File: src/rtl/writeback_arbiter.sv
// writeback_arbiter: ALU/LSU round-robin writeback queue with busy mask; define WB_BYPASS_EN for zero-latency bypass
module writeback_arbiter #(
  parameter int XLEN  = 32,
  parameter int DEPTH = 4
) (
  input  logic            clk,
  input  logic            rst_n,
  input  logic            alu_valid,
  output logic            alu_ready,
  input  logic [4:0]      alu_rd,
  input  logic [XLEN-1:0] alu_data,
  input  logic            lsu_valid,
  output logic            lsu_ready,
  input  logic [4:0]      lsu_rd,
  input  logic [XLEN-1:0] lsu_data,
  input  logic            wb_hold,
  output logic            reg_write,
  output logic [4:0]      rd,
  output logic [XLEN-1:0] write_data,
  output logic [31:0]     busy_mask,
  output logic            fifo_full,
  output logic            fifo_empty
);
  localparam int PW = $clog2(DEPTH);
  localparam int CW = PW + 1;
  logic [4:0]      mem_rd_q   [DEPTH];
  logic [4:0]      mem_rd_d   [DEPTH];
  logic [XLEN-1:0] mem_data_q [DEPTH];
  logic [XLEN-1:0] mem_data_d [DEPTH];
  logic [PW-1:0]   wr_ptr_q, wr_ptr_d, rd_ptr_q, rd_ptr_d;
  logic [CW-1:0]   count_q, count_d;
  logic            last_lsu_q, last_lsu_d;
  logic            grant_lsu, accept, drain, push, bypass;
  logic [4:0]      sel_rd;
  logic [XLEN-1:0] sel_data;
  assign fifo_empty = count_q == '0;
  assign fifo_full  = count_q == CW'(DEPTH);
  // Arbitration, accept, bypass decision and drain outputs
  always_comb begin
    drain     = !fifo_empty && !wb_hold;
    grant_lsu = lsu_valid && (!alu_valid || !last_lsu_q);
    accept    = (alu_valid || lsu_valid) && (!fifo_full || drain);
    alu_ready = accept && !grant_lsu;
    lsu_ready = accept && grant_lsu;
    sel_rd    = grant_lsu ? lsu_rd : alu_rd;
    sel_data  = grant_lsu ? lsu_data : alu_data;
`ifdef WB_BYPASS_EN
    bypass    = fifo_empty && !wb_hold && accept && sel_rd != 5'd0;
`else
    bypass    = 1'b0;
`endif
    push       = accept && sel_rd != 5'd0 && !bypass;
    reg_write  = drain || bypass;
    rd         = bypass ? sel_rd : fifo_empty ? 5'd0 : mem_rd_q[rd_ptr_q];
    write_data = bypass ? sel_data : fifo_empty ? '0 : mem_data_q[rd_ptr_q];
  end
  // Next state for queue storage, pointers, occupancy and round-robin history
  always_comb begin
    mem_rd_d   = mem_rd_q;
    mem_data_d = mem_data_q;
    if (push) begin
      mem_rd_d[wr_ptr_q]   = sel_rd;
      mem_data_d[wr_ptr_q] = sel_data;
    end
    wr_ptr_d   = wr_ptr_q + PW'(push);
    rd_ptr_d   = rd_ptr_q + PW'(drain);
    count_d    = count_q + CW'(push) - CW'(drain);
    last_lsu_d = accept ? grant_lsu : last_lsu_q;
  end
  // Pending destinations: every occupied slot from head onward
  always_comb begin
    busy_mask = '0;
    for (int i = 0; i < DEPTH; i++)
      if (CW'(i) < count_q) busy_mask[mem_rd_q[rd_ptr_q + PW'(i)]] = 1'b1;
    busy_mask[0] = 1'b0;
  end
  // Entry storage needs no reset: occupancy alone decides what is visible
  always_ff @(posedge clk) begin
    mem_rd_q   <= mem_rd_d;
    mem_data_q <= mem_data_d;
  end
  // Control state with asynchronous clear; last grant starts at ALU so LSU wins the first tie
  always_ff @(posedge clk or negedge rst_n) begin
    if (!rst_n) begin
      wr_ptr_q   <= '0;
      rd_ptr_q   <= '0;
      count_q    <= '0;
      last_lsu_q <= 1'b0;
    end else begin
      wr_ptr_q   <= wr_ptr_d;
      rd_ptr_q   <= rd_ptr_d;
      count_q    <= count_d;
      last_lsu_q <= last_lsu_d;
    end
  end
  a_no_overflow:  assert property (@(posedge clk) disable iff (!rst_n) !(push && !drain && fifo_full));
  a_no_underflow: assert property (@(posedge clk) disable iff (!rst_n) !(drain && fifo_empty));
endmodule

File: config.mk
export PLATFORM = asap7
export DESIGN_NAME = writeback_arbiter
export DESIGN_NICKNAME = d
export VERILOG_FILES = /design/src/rtl/writeback_arbiter.sv
export SDC_FILE = /design/constraint.sdc
export NUM_CORES = 1
export LEC_CHECK = 0
export BUFFER_PORTS_ARGS = -buffer_cell BUFx3_ASAP7_75t_R
export CORE_ASPECT_RATIO = 0.9
export CORE_MARGIN = 1
export CORE_UTILIZATION = 59
export CORNER = BC
export DETAILED_ROUTE_END_ITERATION = 6
export GPL_TIMING_DRIVEN = 0
export PLACE_DENSITY = 0.86
export REMOVE_ABC_BUFFERS = 1
export SLEW_MARGIN = 20
export SYNTH_ARGS = -nofsm -noshare
export SYNTH_HDL_FRONTEND = slang
export SYNTH_SLANG_ARGS = --single-unit
File: constraint.sdc
# times in ps, capacitances in fF
create_clock -name clk -period 265 [get_ports clk]
set_input_delay 13.25 -clock clk [delete_from_list [all_inputs] [get_ports clk]]
set_output_delay 13.25 -clock clk [all_outputs]
set_load 1 [all_outputs]
File: asap7_excerpts/config.mk
# From asap7/config.mk (excerpt)
# A value set with ?= is a default, which the design's own settings replace.
export DONT_USE_CELLS          = *x1p*_ASAP7* *xp*_ASAP7*
export DONT_USE_CELLS          += SDF* ICG*
export PLACE_DENSITY ?= 0.60
export MIN_ROUTING_LAYER       ?= M2
export MIN_CLK_ROUTING_LAYER   ?= M4
export MAX_ROUTING_LAYER       ?= M7
File: asap7_excerpts/tech.lef
# From asap7/lef/asap7_tech_1x_201209.lef (excerpt)
LAYER M1
  TYPE ROUTING ;
  DIRECTION VERTICAL ;
  PITCH 0.036 ;
  WIDTH 0.018 ;
END M1
LAYER M2
  TYPE ROUTING ;
  DIRECTION HORIZONTAL ;
  WIDTH 0.018 ;
  PITCH 0.045 0.036 ;
END M2
LAYER M3
  TYPE ROUTING ;
  DIRECTION VERTICAL ;
  PITCH 0.036 ;
  WIDTH 0.018 ;
END M3
LAYER M4
  TYPE ROUTING ;
  DIRECTION HORIZONTAL ;
  PITCH 0.048 ;
  WIDTH 0.024 ;
END M4
LAYER M5
  TYPE ROUTING ;
  DIRECTION VERTICAL ;
  PITCH 0.048 ;
  WIDTH 0.024 ;
END M5
LAYER M6
  TYPE ROUTING ;
  DIRECTION HORIZONTAL ;
  PITCH 0.064 ;
  WIDTH 0.032 ;
END M6
LAYER M7
  TYPE ROUTING ;
  DIRECTION VERTICAL ;
  PITCH 0.064 ;
  WIDTH 0.032 ;
  TYPE ROUTING ;
  DIRECTION VERTICAL ;
END M7
# From asap7/lef/asap7sc7p5t_28_R_1x_220121a.lef (excerpt)
SITE asap7sc7p5t
  CLASS CORE ;
  SIZE 0.054 BY 0.270 ;
END asap7sc7p5t
File: asap7_excerpts/setRC.tcl
# From asap7/setRC.tcl (excerpt)
# kohm/um and fF/um, for estimates until the routed wires are extracted.
set_layer_rc -layer M2 -resistance 4.62311E-02 -capacitance 1.84542E-01
set_layer_rc -layer M3 -resistance 3.63251E-02 -capacitance 1.53955E-01
set_layer_rc -layer M4 -resistance 2.03083E-02 -capacitance 1.89434E-01
set_layer_rc -layer M5 -resistance 1.93005E-02 -capacitance 1.71593E-01
set_layer_rc -layer M6 -resistance 1.18619E-02 -capacitance 1.76146E-01
set_layer_rc -layer M7 -resistance 1.25311E-02 -capacitance 1.47030E-01
set_wire_rc -signal -resistance 3.23151E-02 -capacitance 1.73323E-01
set_wire_rc -clock -resistance 5.13971E-02 -capacitance 1.44549E-01
File: asap7_excerpts/cells.lib
/* Excerpt of the cell library that the flow read, with its values unchanged. Cells: for some kinds
   of gate, the type with the most total area after synthesis (run 1). It also covers part of the
   worst setup path after synthesis (run 1). Delay tables are given for some arcs of that path. Of
   an arc's conditions, only those that set its delay on the path are kept. Units and nominal
   conditions, the same in each file, are given once. Other cells, attributes and tables are
   omitted. */
/* asap7/lib/NLDM/asap7sc7p5t_AO_RVT_FF_nldm_211120.lib.gz */
library (asap7sc7p5t_AO_RVT_FF_nldm_211120) {
  delay_model : table_lookup;
  capacitive_load_unit (1,ff);
  leakage_power_unit : "1pW";
  time_unit : "1ps";
  voltage_unit : "1V";
  input_threshold_pct_fall : 50;
  input_threshold_pct_rise : 50;
  nom_temperature : 0;
  nom_voltage : 0.77;
  output_threshold_pct_fall : 50;
  output_threshold_pct_rise : 50;
  slew_lower_threshold_pct_fall : 10;
  slew_lower_threshold_pct_rise : 10;
  slew_upper_threshold_pct_fall : 90;
  slew_upper_threshold_pct_rise : 90;
  operating_conditions (PVT_0P77V_0C) {
    process : 1;
    temperature : 0;
    voltage : 0.77;
  }
  lu_table_template (delay_template_7x7_x1) {
    variable_1 : input_net_transition;
    variable_2 : total_output_net_capacitance;
  }
  cell (AO32x1_ASAP7_75t_R) {
    area : 0.11664;
    pin (Y) {
      direction : output;
      function : "(A1 * A2 * A3) + (B1 * B2)";
      timing () {
        related_pin : "A3";
        timing_sense : positive_unate;
        timing_type : combinational;
        when : "(A1 * A2 * B1 * !B2)";
        cell_fall (delay_template_7x7_x1) {
          index_1 ("5, 10, 20, 40, 80, 160, 320");
          index_2 ("0.72, 1.44, 2.88, 5.76, 11.52, 23.04, 46.08");
          values ( \
            "21.8081, 24.2785, 28.3827, 35.6179, 49.2174, 75.9491, 129.232", \
            "22.9858, 25.4616, 29.5861, 36.8245, 50.4345, 77.1681, 130.447", \
            "25.3954, 27.8719, 31.988, 39.2396, 52.8307, 79.5636, 132.841", \
            "29.5732, 32.0633, 36.2529, 43.5279, 57.1283, 83.8606, 137.139", \
            "36.1742, 38.8419, 43.1367, 50.5212, 64.1755, 90.9716, 144.233", \
            "46.1732, 49.0263, 53.5433, 61.1223, 74.923, 101.74, 155.126", \
            "62.4697, 65.6194, 70.5997, 78.5786, 92.414, 119.303, 172.698" \
          );
        }
      }
    }
    pin (A1) {
      direction : input;
      capacitance : 0.555933;
    }
    pin (A2) {
      direction : input;
      capacitance : 0.469737;
    }
    pin (A3) {
      direction : input;
      capacitance : 0.517448;
    }
    pin (B1) {
      direction : input;
      capacitance : 0.485909;
    }
    pin (B2) {
      direction : input;
      capacitance : 0.443089;
    }
  }
}
/* asap7/lib/NLDM/asap7sc7p5t_INVBUF_RVT_FF_nldm_220122.lib.gz */
library (asap7sc7p5t_INVBUF_RVT_FF_nldm_211120) {
  lu_table_template (delay_template_7x7_x1) {
    variable_1 : input_net_transition;
    variable_2 : total_output_net_capacitance;
  }
  cell (BUFx3_ASAP7_75t_R) {
    area : 0.08748;
    pin (Y) {
      direction : output;
      function : "A";
      timing () {
        related_pin : "A";
        timing_sense : positive_unate;
        timing_type : combinational;
        cell_fall (delay_template_7x7_x1) {
          index_1 ("5, 10, 20, 40, 80, 160, 320");
          index_2 ("1.44, 2.88, 5.76, 11.52, 23.04, 46.08, 92.16");
          values ( \
            "12.1753, 13.7857, 16.5021, 21.2998, 30.376, 48.2728, 83.9723", \
            "13.7892, 15.4008, 18.1104, 22.91, 31.9999, 49.9048, 85.5989", \
            "16.8735, 18.4813, 21.196, 26.0084, 35.091, 52.977, 88.6855", \
            "21.4569, 23.1935, 26.0286, 30.9357, 40.0614, 57.9568, 93.6266", \
            "27.9178, 29.7985, 32.795, 37.8172, 47.0131, 64.9496, 100.498", \
            "36.7644, 38.8452, 42.1467, 47.4446, 56.6964, 74.5096, 110.114", \
            "49.6091, 51.953, 55.6697, 61.3955, 71.0156, 88.8578, 124.479" \
          );
        }
      }
    }
    pin (A) {
      direction : input;
      capacitance : 0.693513;
    }
  }
}
/* asap7/lib/NLDM/asap7sc7p5t_OA_RVT_FF_nldm_211120.lib.gz */
library (asap7sc7p5t_OA_RVT_FF_nldm_211120) {
  cell (OA21x2_ASAP7_75t_R) {
    area : 0.10206;
    leakage_power () {
      value : 118.393;
    }
    pin (Y) {
      direction : output;
      function : "(A1 * B) + (A2 * B)";
    }
    pin (A1) {
      direction : input;
      capacitance : 0.618357;
    }
    pin (A2) {
      direction : input;
      capacitance : 0.64849;
    }
    pin (B) {
      direction : input;
      capacitance : 0.636321;
    }
  }
}
/* asap7/lib/NLDM/asap7sc7p5t_SIMPLE_RVT_FF_nldm_211120.lib.gz */
library (asap7sc7p5t_SIMPLE_RVT_FF_nldm_250407) {
  lu_table_template (delay_template_7x7) {
    variable_1 : input_net_transition;
    variable_2 : total_output_net_capacitance;
  }
  cell (NAND2x1_ASAP7_75t_R) {
    area : 0.08748;
    cell_leakage_power : 73.0228;
    leakage_power () {
      value : 73.0228;
    }
    pin (Y) {
      direction : output;
      function : "(!A) + (!B)";
    }
    pin (A) {
      direction : input;
      capacitance : 1.07898;
    }
    pin (B) {
      direction : input;
      capacitance : 1.08055;
    }
  }
  cell (XNOR2x2_ASAP7_75t_R) {
    area : 0.16038;
    pin (Y) {
      direction : output;
      function : "(A * B) + (!A * !B)";
      timing () {
        related_pin : "A";
        timing_sense : non_unate;
        timing_type : combinational;
        cell_rise (delay_template_7x7) {
          index_1 ("5, 10, 20, 40, 80, 160, 320");
          index_2 ("1.44, 2.88, 5.76, 11.52, 23.04, 46.08, 92.16");
          values ( \
            "20.7353, 23.0027, 27.0735, 34.8093, 50.057, 80.4482, 141.163", \
            "21.8907, 24.1635, 28.2302, 35.9698, 51.2082, 81.6053, 142.325", \
            "23.9129, 26.1828, 30.26, 37.9975, 53.2424, 83.6396, 144.36", \
            "26.8231, 29.0927, 33.1683, 40.911, 56.1569, 86.5518, 147.274", \
            "31.0096, 33.2846, 37.3655, 45.1078, 60.3724, 90.7595, 151.457", \
            "37.1066, 39.3993, 43.4907, 51.2607, 66.5124, 96.9251, 157.647", \
            "45.9423, 48.2674, 52.3752, 60.1464, 75.4276, 105.762, 166.506" \
          );
        }
      }
    }
    pin (A) {
      direction : input;
      capacitance : 1.08224;
    }
    pin (B) {
      direction : input;
      capacitance : 1.01434;
    }
  }
}
/* asap7/lib/NLDM/asap7sc7p5t_SEQ_RVT_FF_nldm_220123.lib */
library (asap7sc7p5t_SEQ_RVT_FF_nldm_220123) {
  cell (DFFHQNx1_ASAP7_75t_R) {
    area : 0.2916;
    leakage_power () {
      value : 150.698;
    }
    pin (QN) {
      direction : output;
      function : "IQN";
    }
    pin (CLK) {
      direction : input;
      capacitance : 0.52201;
    }
    pin (D) {
      direction : input;
      capacitance : 0.62135;
    }
    ff (IQN,IQNN) {
      clocked_on : "CLK";
      next_state : "!D";
    }
  }
}
---- Cells and area after synthesis (run 1), for the excerpt's cell types ----
cells by type
  cell                           number  area of all instances (sq um)
  DFFHQNx1                       148     43.157
  NAND2x1                        235     20.558
  OA21x2                         199     20.310
  AO32x1                         34      3.966
  BUFx3                          16      1.400
  XNOR2x2                        5       0.802
  types not in the excerpt (30)  509     49.776
  total                          1146    139.968

---- Slew, load and delay along the worst setup path after synthesis (run 1) ----
No wires, ideal clock.
launch
  path kind ............................... register -> register
  clock arrival at the launching flip-flop .. 0.0 ps
arcs
  cell         pins     transitions  input transition (ps)  fanout  load capacitance (fF)  arc delay (ps)  arrival at the output (ps)
  DFFASRHQNx1  CLK->QN  rise->fall   0.0                    2       3.37                   46.9            46.9
  BUFx6f       A->Y     fall->fall   29.2                   6       5.99                   20.3            67.1
  AND2x4       A->Y     fall->fall   9.2                    3       2.17                   15.2            82.3
  AO32x1       A3->Y    fall->fall   7.2                    1       0.69                   22.2            104.5
  BUFx3        A->Y     fall->fall   8.6                    7       5.55                   17.5            122.0
  AOI21x1      B->Y     fall->rise   12.4                   5       4.44                   19.5            141.5
  XOR2x2       B->Y     rise->rise   31.9                   1       1.10                   30.4            171.8
  NOR2x1       B->Y     rise->fall   8.4                    1       1.65                   9.1             181.0
  FAx1         CI->CON  fall->rise   19.3                   1       1.08                   19.7            200.6
  XNOR2x2      A->Y     rise->rise   31.0                   1       0.62                   24.2            224.9
at the end point
  data arrival time ....................... 224.9 ps
  required time ........................... 250.3 ps
  path slack .............................. 25.5 ps

==> reports/qor.txt, run 1 <==
==================================================================================
Data required time at the worst endpoint ............................       252 ps
Count of max-cap constraint violations ..............................            0
Root Buffer Master .................................................. BUFx4_ASAP7_75t_R
Tcrit/Tclk final ....................................................         1.25
Placer Congestion ...................................................        0.583
Critical path endpoint category .....................................   output pin
Total core area .....................................................      232 µm²
Clk pin slew, worst setup/hold paths ................................        14 ps
Endpoint of the most critical register-to-register path ............. mem_data_q[18]
Signed area change from the synthesized netlist to the final layout .        28.7%
Global-route usage over all layers ..................................        0.142
Violation count after the first detailed-routing iteration ..........          321
Average instance area after synthesis ...............................    0.122 µm²
Total design power ..................................................      9.33 mW
Placed wire-length estimate .........................................      2020 µm
Number of clock sinks seen by CTS ...................................          156
Post-synthesis instance total .......................................         1146
Sum of negative setup slack .........................................     -2558 ps
Outcome ............................................................. finished with violations
Number of H-tree levels .............................................            4
Post-Route WL .......................................................      3840 µm
Netlist area before placement .......................................      140 µm²
Total number of placement rows ......................................           53
Post-synthesis cell type count ......................................           36
Critical path fanouts, max ..........................................            6
Maximum clock path buffer count .....................................            2
Die Width ...........................................................      18.2 µm
Slew at the pin closest to its max-slew limit .......................       126 ps
Clock buffer count from CTS .........................................           17
CTS tree ............................................................         done
Via/cell ratio ......................................................         7.91
CP Data Arrival Time ................................................       317 ps
Mean routed wirelength per cell .....................................      2.44 µm
Diode insertion count for antenna repair ............................            0
Launch point of the critical path ...................................  rd_ptr_q[1]
Maximum vdd drop ....................................................     24500 µV
Largest net degree at the start of global routing ...................           38
Length of the first detailed-routing pass in iterations .............            4
Port Buf Inserts ....................................................          151
Hold Fails Final Rpt ................................................            0
Sequential share of the synthesized area ............................        0.330
Post-layout net count ...............................................         1534
Relative max-transition margin ......................................        0.606
Fillers .............................................................          912
DRC violation count after routing ...................................            0
Register-to-register path setup slack ...............................        -5 ps
Async set-or-reset flop fraction in the synthesized netlist .........       0.0513
Area of the die .....................................................      303 µm²
Ports ...............................................................          153
Multi-input combinational cell area .................................     82.9 µm²
Number of register bits inferred by synthesis .......................          156
Insertion delay to the later sink of the worst-skew pair ............        64 ps
Number of routed nets with antenna violations .......................            0
Critical path class ................................................. register to output pin
Unrepaired setup endpoints after global routing .....................          yes
Min-Delay Path Class ................................................ primary input to register
Total overflow reported by the global router ........................            0
Die Height ..........................................................      16.6 µm
Starting density of the core ........................................        0.604
Via count ...........................................................        12400
Final WS setup ......................................................     -65.5 ps
Number of warnings reported in the yosys synthesis log ..............            1
Number of max-slew violations in the final report ...................            0
First-pass GRT wire length ..........................................      5590 µm
Number of global-route vias before repair ...........................        11200
Reg-to-reg critical path startpoint .................................   count_q[2]
Post-layout min period ..............................................       331 ps
Ratio of cells with drive above 1 in the final layout ...............        0.553
Leakage power summed over all cells .................................       120 nW
Number of cells traversed by the worst register-to-register path ....            9
Violated checks ..................................................... negative setup slack
Count of final setup violators ......................................           72
Kind of start point of the critical path ............................     register
Critical path capture point ......................................... busy_mask[5]
Reg area ............................................................     46.2 µm²
Max Clk Rate ........................................................     3030 MHz
Power Density ....................................................... 51800 nW/µm²
Setup clock skew after layout .......................................      5.65 ps
Primary FF master, synth ............................................ DFFHQNx1_ASAP7_75t_R
==================================================================================
==> cells in the final DEF, fill, tap and decap left out, types with 10 or more instances in the layout <==
cell type / n
BUFx3_ASAP7_75t_R: 187
AND3x1_ASAP7_75t_R: 16
AO21x1_ASAP7_75t_R: 50
AOI21x1_ASAP7_75t_R: 14
BUFx6f_ASAP7_75t_R: 12
BUFx12f_ASAP7_75t_R: 10
OA211x2_ASAP7_75t_R: 92
OR3x1_ASAP7_75t_R: 11
NAND2x1_ASAP7_75t_R: 230
AND2x4_ASAP7_75t_R: 14
AO221x1_ASAP7_75t_R: 21
BUFx16f_ASAP7_75t_R: 12
AO21x2_ASAP7_75t_R: 14
DFFHQNx1_ASAP7_75t_R: 148
AND2x2_ASAP7_75t_R: 52
BUFx4f_ASAP7_75t_R: 11
BUFx10_ASAP7_75t_R: 17
INVx1_ASAP7_75t_R: 91
BUFx2_ASAP7_75t_R: 120
AO32x1_ASAP7_75t_R: 33
OA21x2_ASAP7_75t_R: 199
OR2x2_ASAP7_75t_R: 10
NOR2x1_ASAP7_75t_R: 10
==> layout make-up <==
type,count,share of cell area
Multi-Input combinational cell,815,0.461
Sequential cell,156,0.256
Timing Repair Buffer,360,0.201
Clock buffer,24,0.0292
Inverter,94,0.0240
Tap cell,106,0.0172
Clock inverter,8,0.00858
Tie cell,9,0.00219
Timing Repair inverter,1,0.000486
==> report_power, final <==
group | internal [mW] | switching [mW] | leakage [nW]
clock | 0.586 | 0.391 | 5.84
sequential | 1.78 | 0.411 | 22.6
combinational | 3.41 | 2.74 | 92.0
total | 5.78 | 3.54 | 120
==> routing by layer <==
| layer | track usage | routed length, µm | share of wire |
|---|---|---|---|
| M7 | 0 | 0 | 0 |
| M6 | 0 | 0 | 0 |
| M5 | 0.0370 | 129 | 0.034 |
| M4 | 0.0463 | 627 | 0.16 |
| M3 | 0.293 | 1930 | 0.50 |
| M2 | 0.312 | 1150 | 0.30 |
==> cells by family after synthesis <==
group,after synthesis,synth area share
other cells,2,0.000625
buf+inv,179,0.0947
xor+xnor,8,0.00917
compound gates,425,0.327
fa+ha+maj,1,0.00146
flops,156,0.330
simple gates,375,0.237
==> synth_stat cells (14+ instances only) <==
| cell | n | share of area |
|---|---|---|
| BUFx2_ASAP7_75t_R | 49 | 0.026 |
| AND3x1_ASAP7_75t_R | 25 | 0.016 |
| AO21x1_ASAP7_75t_R | 58 | 0.036 |
| NAND2x1_ASAP7_75t_R | 235 | 0.15 |
| AOI21x1_ASAP7_75t_R | 14 | 0.012 |
| NOR2x1_ASAP7_75t_R | 15 | 0.0094 |
| BUFx3_ASAP7_75t_R | 16 | 0.010 |
| AO221x1_ASAP7_75t_R | 21 | 0.022 |
| INVx1_ASAP7_75t_R | 92 | 0.029 |
| OA211x2_ASAP7_75t_R | 92 | 0.077 |
| AND2x2_ASAP7_75t_R | 65 | 0.041 |
| DFFHQNx1_ASAP7_75t_R | 148 | 0.31 |
| AO32x1_ASAP7_75t_R | 34 | 0.028 |
| OA21x2_ASAP7_75t_R | 199 | 0.15 |
==> how the worst min path moves through the flow <==
stage | endpoint | cells after the start | from
after floorplan | count_q[0] | 0 | rst_n
after global placement | rd_ptr_q[0] | 1 | rst_n
after detailed placement | count_q[1] | 1 | rst_n
after CTS | mem_data_q[18] | 5 | lsu_data[18]
after global routing | mem_rd_q[9] | 4 | alu_rd[4]
final | mem_data_q[117] | 5 | lsu_data[21]
==> stage by stage <==
step | cells | area, µm² | hold WS (ps) | worst slack [ps] | util
after floorplan | 1068 | 131 | -3.65 | -367 | -
after global placement | 1325 | 147 | 14.4 | -470 | 0.636
after detailed placement | 1347 | 153 | 15.0 | -102 | 0.661
after CTS | 1553 | 178 | 0.829 | -58.7 | 0.767
after global routing | 1573 | 180 | -0.0291 | -72.6 | 0.777
final | 1573 | 180 | 2.58 | -65.5 | 0.777
==> state kept, by name, indices dropped and copies added, names as in the netlist <==
signal,cells
count_q,3
last_lsu_q,1
mem_data_q,128
mem_rd_q,20
rd_ptr_q,2
wr_ptr_q,2
==> critical path, stage by stage (launching register included) <==
cell	delay [ps]
DFFASRHQNx1_ASAP7_75t_R	49
BUFx12_ASAP7_75t_R	25
BUFx12f_ASAP7_75t_R	15
BUFx3_ASAP7_75t_R	15
NAND2x1_ASAP7_75t_R	11
OA21x2_ASAP7_75t_R	19
AOI21x1_ASAP7_75t_R	19
BUFx3_ASAP7_75t_R	21
AND2x4_ASAP7_75t_R	16
AO32x1_ASAP7_75t_R	21
AO221x1_ASAP7_75t_R	23
BUFx3_ASAP7_75t_R	14
==> repair_timing <==
item                       CTS  global route
gates cloned                20             4
setup buffers               38            16
hold buffers               117             2
gates resized for setup     78            20
pin swaps                   45            25
hold endpoints to repair   162             2
setup endpoints to repair  226           122
Power figures use the tool's default switching activity.
==> inputs of run 2 (changes only) <==
- clock period: 265 -> 370 ps (I/O delays scaled with it)
==> reports/qor.txt, run 2 (same netlist as run 1, synthesis figures left out) <==
==================================================================================
Most frequent cells in the layout ................................... NAND2x1_ASAP7_75t_R, OA21x2_ASAP7_75t_R, BUFx3_ASAP7_75t_R
Insertion delay to the later sink of the worst-skew pair ............        64 ps   about the same
Data required time at the worst endpoint ............................       352 ps   +100 ps
Diode insertion count for antenna repair ............................            0   unchanged
Total number of placement rows ......................................           53   unchanged
Hold slack ..........................................................      1.44 ps   -1.14 ps
Port Buf Inserts ....................................................          151   unchanged
Clk pin slew, worst setup/hold paths ................................        13 ps   about the same
Placed wire-length estimate .........................................      2020 µm   unchanged
Number of global-route vias before repair ...........................         9986   -11%
Relative max-transition margin ......................................        0.579   -0.0263
Number of H-tree levels .............................................            4   unchanged
Via/cell ratio ......................................................         7.63   -3.5%
Post-layout net count ...............................................         1434   -6.5%
Placement-stage cell area ...........................................      153 µm²   unchanged
Number of max-slew violations in the final report ...................            0   unchanged
Max FFs per register ................................................          128   unchanged
CTS tree ............................................................         done
Slew at the pin closest to its max-slew limit .......................       135 ps   +8.41 ps
DRC violation count after routing ...................................            0   unchanged
Via count ...........................................................        11200   -9.7%
Post-layout min period ..............................................       368 ps
Die Width ...........................................................      18.2 µm   unchanged
Crit-path cells ..................................................... BUFx12, BUFx10, BUFx12, NAND2x1, OA211x2, AO21x2, AND3x1, AO32x1, AO221x1, BUFx3
First-pass GRT wire length ..........................................      4750 µm   -15%
Clock buffer count from CTS .........................................           17   unchanged
Number of clock sinks seen by CTS ...................................          156   unchanged
Register ranked first by flip-flop count ............................   mem_data_q
Ports ...............................................................          153   unchanged
Global-route usage over all layers ..................................        0.117   -0.0247
Max Clk Rate ........................................................     2720 MHz
Count of final setup violators ......................................            0   -100%
Reg-to-reg critical path startpoint .................................   count_q[2]
Mean routed wirelength per cell .....................................      2.05 µm   -16%
Layout Cells excl Fill ..............................................         1473   -6.4%
Violation count after the first detailed-routing iteration ..........          243   -24%
Number of cells traversed by the worst register-to-register path ....            8   -1
Most prevalent standard cell on the critical path ................... BUFx12_ASAP7_75t_R
Finished Cell Area ..................................................      167 µm²   -7.1%
Number of cells on the worst hold path ..............................            4   -1
Tcrit/Tclk final ....................................................        0.995
Critical path's slowest cell ........................................ DFFASRHQNx1_ASAP7_75t_R
Number of routed nets with antenna violations .......................            0   unchanged
Min-Delay Path Class ................................................ primary input to register
Total core area .....................................................      232 µm²   unchanged
Hold Fails Final Rpt ................................................            0   unchanged
Total overflow reported by the global router ........................            0   unchanged
Placer Congestion ...................................................        0.583   unchanged
Signed area change from the synthesized netlist to the final layout .        19.5%
Origin of the worst min-delay path .................................. lsu_data[15]
Crit path largest cell delay ........................................        49 ps   about the same
Area of the die .....................................................      303 µm²   unchanged
CP Data Arrival Time ................................................       350 ps   +32 ps
Starting density of the core ........................................        0.604   unchanged
Capture endpoint of the worst hold path ............................. mem_data_q[15]
Maximum clock path buffer count .....................................            2   unchanged
Total placed cells including tap cells ..............................         1347   unchanged
Top flop regs ....................................................... mem_data_q (128), mem_rd_q (20), count_q (3)
Register-to-register path setup slack ...............................        30 ps   +35 ps
Die Height ..........................................................      16.6 µm   unchanged
Setup clock skew after layout .......................................      5.45 ps   -0.195 ps
Outcome ............................................................. complete, no violations
Utilization after layout ............................................        0.722   -0.0552
Count of max-cap constraint violations ..............................            0   unchanged
Root Buffer Master .................................................. BUFx4_ASAP7_75t_R
Critical path endpoint category .....................................   output pin
Commonest non-fill, non-tap cell in the layout ...................... NAND2x1_ASAP7_75t_R
Critical path fanouts, max ..........................................           21   +15
Largest net degree at the start of global routing ...................           41   +7.9%
Length of the first detailed-routing pass in iterations .............            4   unchanged
Post-Route WL .......................................................      3020 µm   -21%
Launch point of the critical path ...................................  rd_ptr_q[1]
Critical path class ................................................. register to output pin
Endpoint of the most critical register-to-register path ............. mem_data_q[124]
Unrepaired setup endpoints after global routing .....................           no
Ratio of cells with drive above 1 in the final layout ...............        0.502   -0.0510
Kind of start point of the critical path ............................     register
==================================================================================
==> run 2: cell types whose count changed in the layout (fill, tap and decap cells not counted), moves of 9 or more <==
| cell | previous run | this run |
|---|---|---|
| BUFx3_ASAP7_75t_R | 187 | 156 |
| AND2x2_ASAP7_75t_R | 52 | 63 |
| BUFx12f_ASAP7_75t_R | 10 | 0 |
| BUFx6f_ASAP7_75t_R | 12 | 2 |
| AND2x4_ASAP7_75t_R | 14 | 3 |
| BUFx2_ASAP7_75t_R | 120 | 87 |
| AND3x1_ASAP7_75t_R | 16 | 25 |
==> run 2: area by class of cell <==
class / instances / area [µm²]
inverter: 94 / 4.53
tap: 106 / 3.09
clock buffer: 24 / 5.26
tie: 9 / 0.394
sequential: 156 / 46.2
clock inverter: 8 / 1.55
timing repair buffer: 265 / 25.4
multi-input combinational: 810 / 80.8
fill: 1052 / 64.5
timing repair inverter: 1 / 0.117
==> run 2: worst max-delay path: cells and delay by family, from the launching register on <==
family | cells | cell delay (ps)
AND/OR/NAND/NOR | 2 | 31
flip-flops | 1 | 49
AO/OA/AOI/OAI | 4 | 106
buffers and inverters | 4 | 85
==> run 2: worst max-delay path by stage <==
stage | end | slack [ps]
4_1_cts | busy_mask[29] | 0.8
3_5_place_dp | busy_mask[23] | -3
6_report | busy_mask[29] | 2
3_3_place_gp | busy_mask[29] | -370
2_1_floorplan | busy_mask[29] | -267
5_1_grt | busy_mask[29] | 1
==> run 2: per-layer routing <==
layer | vias up | wire length (µm) | track usage
M1 | 4363 | - | -
M2 | 5934 | 1070 | 0.274
M3 | 833 | 1450 | 0.230
M4 | 102 | 413 | 0.0373
M5 | 0 | 87 | 0.0298
M6 | 0 | 0 | 0
M7 | - | 0 | 0
==> run 2: what timing repair did <==
action	4_1_cts	5_1_grt
cloned	1	2
gates resized for setup	7	11
hold buffers	70	17
setup buffers	5	0
setup endpoints to repair	34	57
pin swaps	4	4
hold endpoints to repair	160	23
==> run 2: metrics by stage <==
stage	setup WS (ps)	TNS [ps]
after floorplan	-267	-19572
after global placement	-370	-33479
after detailed placement	-2.75	-2.75
after CTS	0.770	0
after global routing	1.05	0
final	1.87	0
Power of run 2 is left out: the tool's default activity adds up to more than one toggle a clock period on the data nets, which glitch-free logic cannot reach.
==> inputs of run 3 (changes only) <==
- CTS_CLUSTER_DIAMETER: unset -> 20
- clock period: 370 -> 410 ps (I/O delays scaled with it)
==> reports/qor.txt, run 3 (same netlist as run 1, synthesis figures left out) <==
==================================================================================
Commonest non-fill, non-tap cell in the layout ...................... NAND2x1_ASAP7_75t_R
Port Buf Inserts ....................................................          151   unchanged
Critical path class ................................................. register to output pin
Clock buffer count from CTS .........................................           17   unchanged
Total core area .....................................................      232 µm²   unchanged
Count of max-cap constraint violations ..............................            0   unchanged
Largest net degree at the start of global routing ...................           41   unchanged
Ratio of cells with drive above 1 in the final layout ...............        0.487   -0.0150
Clk pin slew, worst setup/hold paths ................................        13 ps   about the same
Count of final setup violators ......................................            0   unchanged
Min-Delay Path Class ................................................ primary input to register
Final WS setup ......................................................      8.41 ps   +6.54 ps
Number of clock sinks seen by CTS ...................................          156   unchanged
Critical path endpoint category .....................................   output pin
Die Height ..........................................................      16.6 µm   unchanged
Placement-stage cell area ...........................................      153 µm²   unchanged
Max FFs per register ................................................          128   unchanged
Top flop regs ....................................................... mem_data_q (128), mem_rd_q (20), count_q (3)
Starting density of the core ........................................        0.604   unchanged
Max Clk Rate ........................................................     2490 MHz
Relative max-transition margin ......................................        0.285   -0.294
CP Data Arrival Time ................................................       381 ps   +31 ps
Amount of wire on M3 after detailed routing .........................      1380 µm   -5.0%
Root Buffer Master .................................................. BUFx4_ASAP7_75t_R
Utilization after layout ............................................        0.708   -0.0136
Mean routed wirelength per cell .....................................      2.03 µm   -0.99%
Placed wire-length estimate .........................................      2020 µm   unchanged
Register ranked first by flip-flop count ............................   mem_data_q
Outcome ............................................................. complete, no violations
Number of global-route vias before repair ...........................         9883   -1.0%
Sum of routed wire segments on M2 ...................................      1050 µm   -1.9%
Number of H-tree levels .............................................            4   unchanged
Global-route usage over all layers ..................................        0.115   -0.00155
Most frequent cells in the layout ................................... NAND2x1_ASAP7_75t_R, OA21x2_ASAP7_75t_R, BUFx3_ASAP7_75t_R
Die Width ...........................................................      18.2 µm   unchanged
Finished Cell Area ..................................................      164 µm²   -1.9%
Worst slack at placement ............................................      35.3 ps   +38.0 ps
Placer Congestion ...................................................        0.583   unchanged
Tcrit/Tclk final ....................................................        0.979
CTS tree ............................................................         done
Area of the die .....................................................      303 µm²   unchanged
Reg-to-reg critical path startpoint .................................   last_lsu_q
Post-layout net count ...............................................         1396   -2.6%
Ports ...............................................................          153   unchanged
First-pass GRT wire length ..........................................      4690 µm   -1.3%
Violation count after the first detailed-routing iteration ..........          219   -9.9%
Signed area change from the synthesized netlist to the final layout .        17.3%
Unrepaired setup endpoints after global routing .....................           no
Maximum clock path buffer count .....................................            2   unchanged
Origin of the worst min-delay path ..................................  lsu_data[4]
Total number of placement rows ......................................           53   unchanged
Via count ...........................................................        11100   -1.5%
Hold Fails Final Rpt ................................................            0   unchanged
Post-Route WL .......................................................      2910 µm   -3.5%
DRC violation count after routing ...................................            0   unchanged
Data required time at the worst endpoint ............................       390 ps   +38 ps
Post-layout min period ..............................................       402 ps
Slew at the pin closest to its max-slew limit .......................       229 ps   +94.1 ps
Length of the first detailed-routing pass in iterations .............            4   unchanged
Kind of start point of the critical path ............................     register
Critical path fanouts, max ..........................................           39   +86%
Setup clock skew after layout .......................................      5.46 ps   +0.00675 ps
Number of max-slew violations in the final report ...................            0   unchanged
M4 wire length ......................................................       389 µm   -5.8%
Via/cell ratio ......................................................         7.71   +1.1%
Insertion delay to the later sink of the worst-skew pair ............        64 ps   about the same
Launch point of the critical path ...................................  rd_ptr_q[0]
Diode insertion count for antenna repair ............................            0   unchanged
Total overflow reported by the global router ........................            0   unchanged
Number of routed nets with antenna violations .......................            0   unchanged
==================================================================================
==> run 3: cell count changes in the layout (fill, tap and decap cells not counted), sizes merged <==
cell	change
CKINVDC	-1
BUF	-36
NAND2	-1
==> run 3: path summary, 6_finish.rpt <==
check,endpoint,slack [ps],cells after the start
worst max register to register,mem_data_q[124],46,8
worst min-delay path,mem_data_q[36],2,4
worst max-delay path,busy_mask[23],8,10
max in group asynchronous,wr_ptr_q[1],384,6
min in group asynchronous,count_q[1],8,6
worst min register to register,mem_data_q[49],45,2
==> run 3: repair_timing <==
| action | CTS | global route |
|---|---|---|
| cloned | 0 | 0 |
| setup buffers | 2 | 0 |
| setup endpoints to repair | 31 | 23 |
| resized for setup | 1 | 2 |
| hold buffers | 54 | 0 |
| endpoints found under the hold margin | 160 | 0 |
==> run 3: layout make-up <==
| cell class | instances | area, µm² |
|---|---|---|
| Tap cell | 106 | 3.09 |
| Clock buffer | 24 | 5.26 |
| Sequential cell | 156 | 46.2 |
| Tie cell | 9 | 0.394 |
| Clock inverter | 8 | 1.55 |
| Fill cell | 1100 | 67.7 |
| Timing Repair Buffer | 229 | 22.9 |
| Multi-Input combinational cell | 809 | 80.5 |
| Inverter | 94 | 4.18 |
==> run 3: stage by stage <==
stage / TNS [ps] / hold slack, ps / instances
finish: 0 / 1.65 / 1435
global route: 0 / 0.0939 / 1435
CTS: 0 / 0.00220 / 1435
detailed placement: 0 / 22.2 / 1347
global placement: -26237 / 21.6 / 1325
floorplan: -12591 / 3.60 / 1068
==> run 3: layer usage <==
layer,share of wire,GRT usage
M6,0.00034,0
M5,0.033,0.0292
M2,0.36,0.273
M7,0,0
M3,0.47,0.226
M4,0.13,0.0362
==> run 3: critical path, stage by stage, from the launching register on <==
cell	delay [ps]
DFFASRHQNx1_ASAP7_75t_R	49
BUFx10_ASAP7_75t_R	23
BUFx12_ASAP7_75t_R	23
INVx4_ASAP7_75t_R	17
BUFx16f_ASAP7_75t_R	24
OA211x2_ASAP7_75t_R	42
OA21x2_ASAP7_75t_R	28
AND2x2_ASAP7_75t_R	26
AO32x1_ASAP7_75t_R	23
AO221x1_ASAP7_75t_R	22
BUFx3_ASAP7_75t_R	13
Power of run 3 is left out for the same reason.
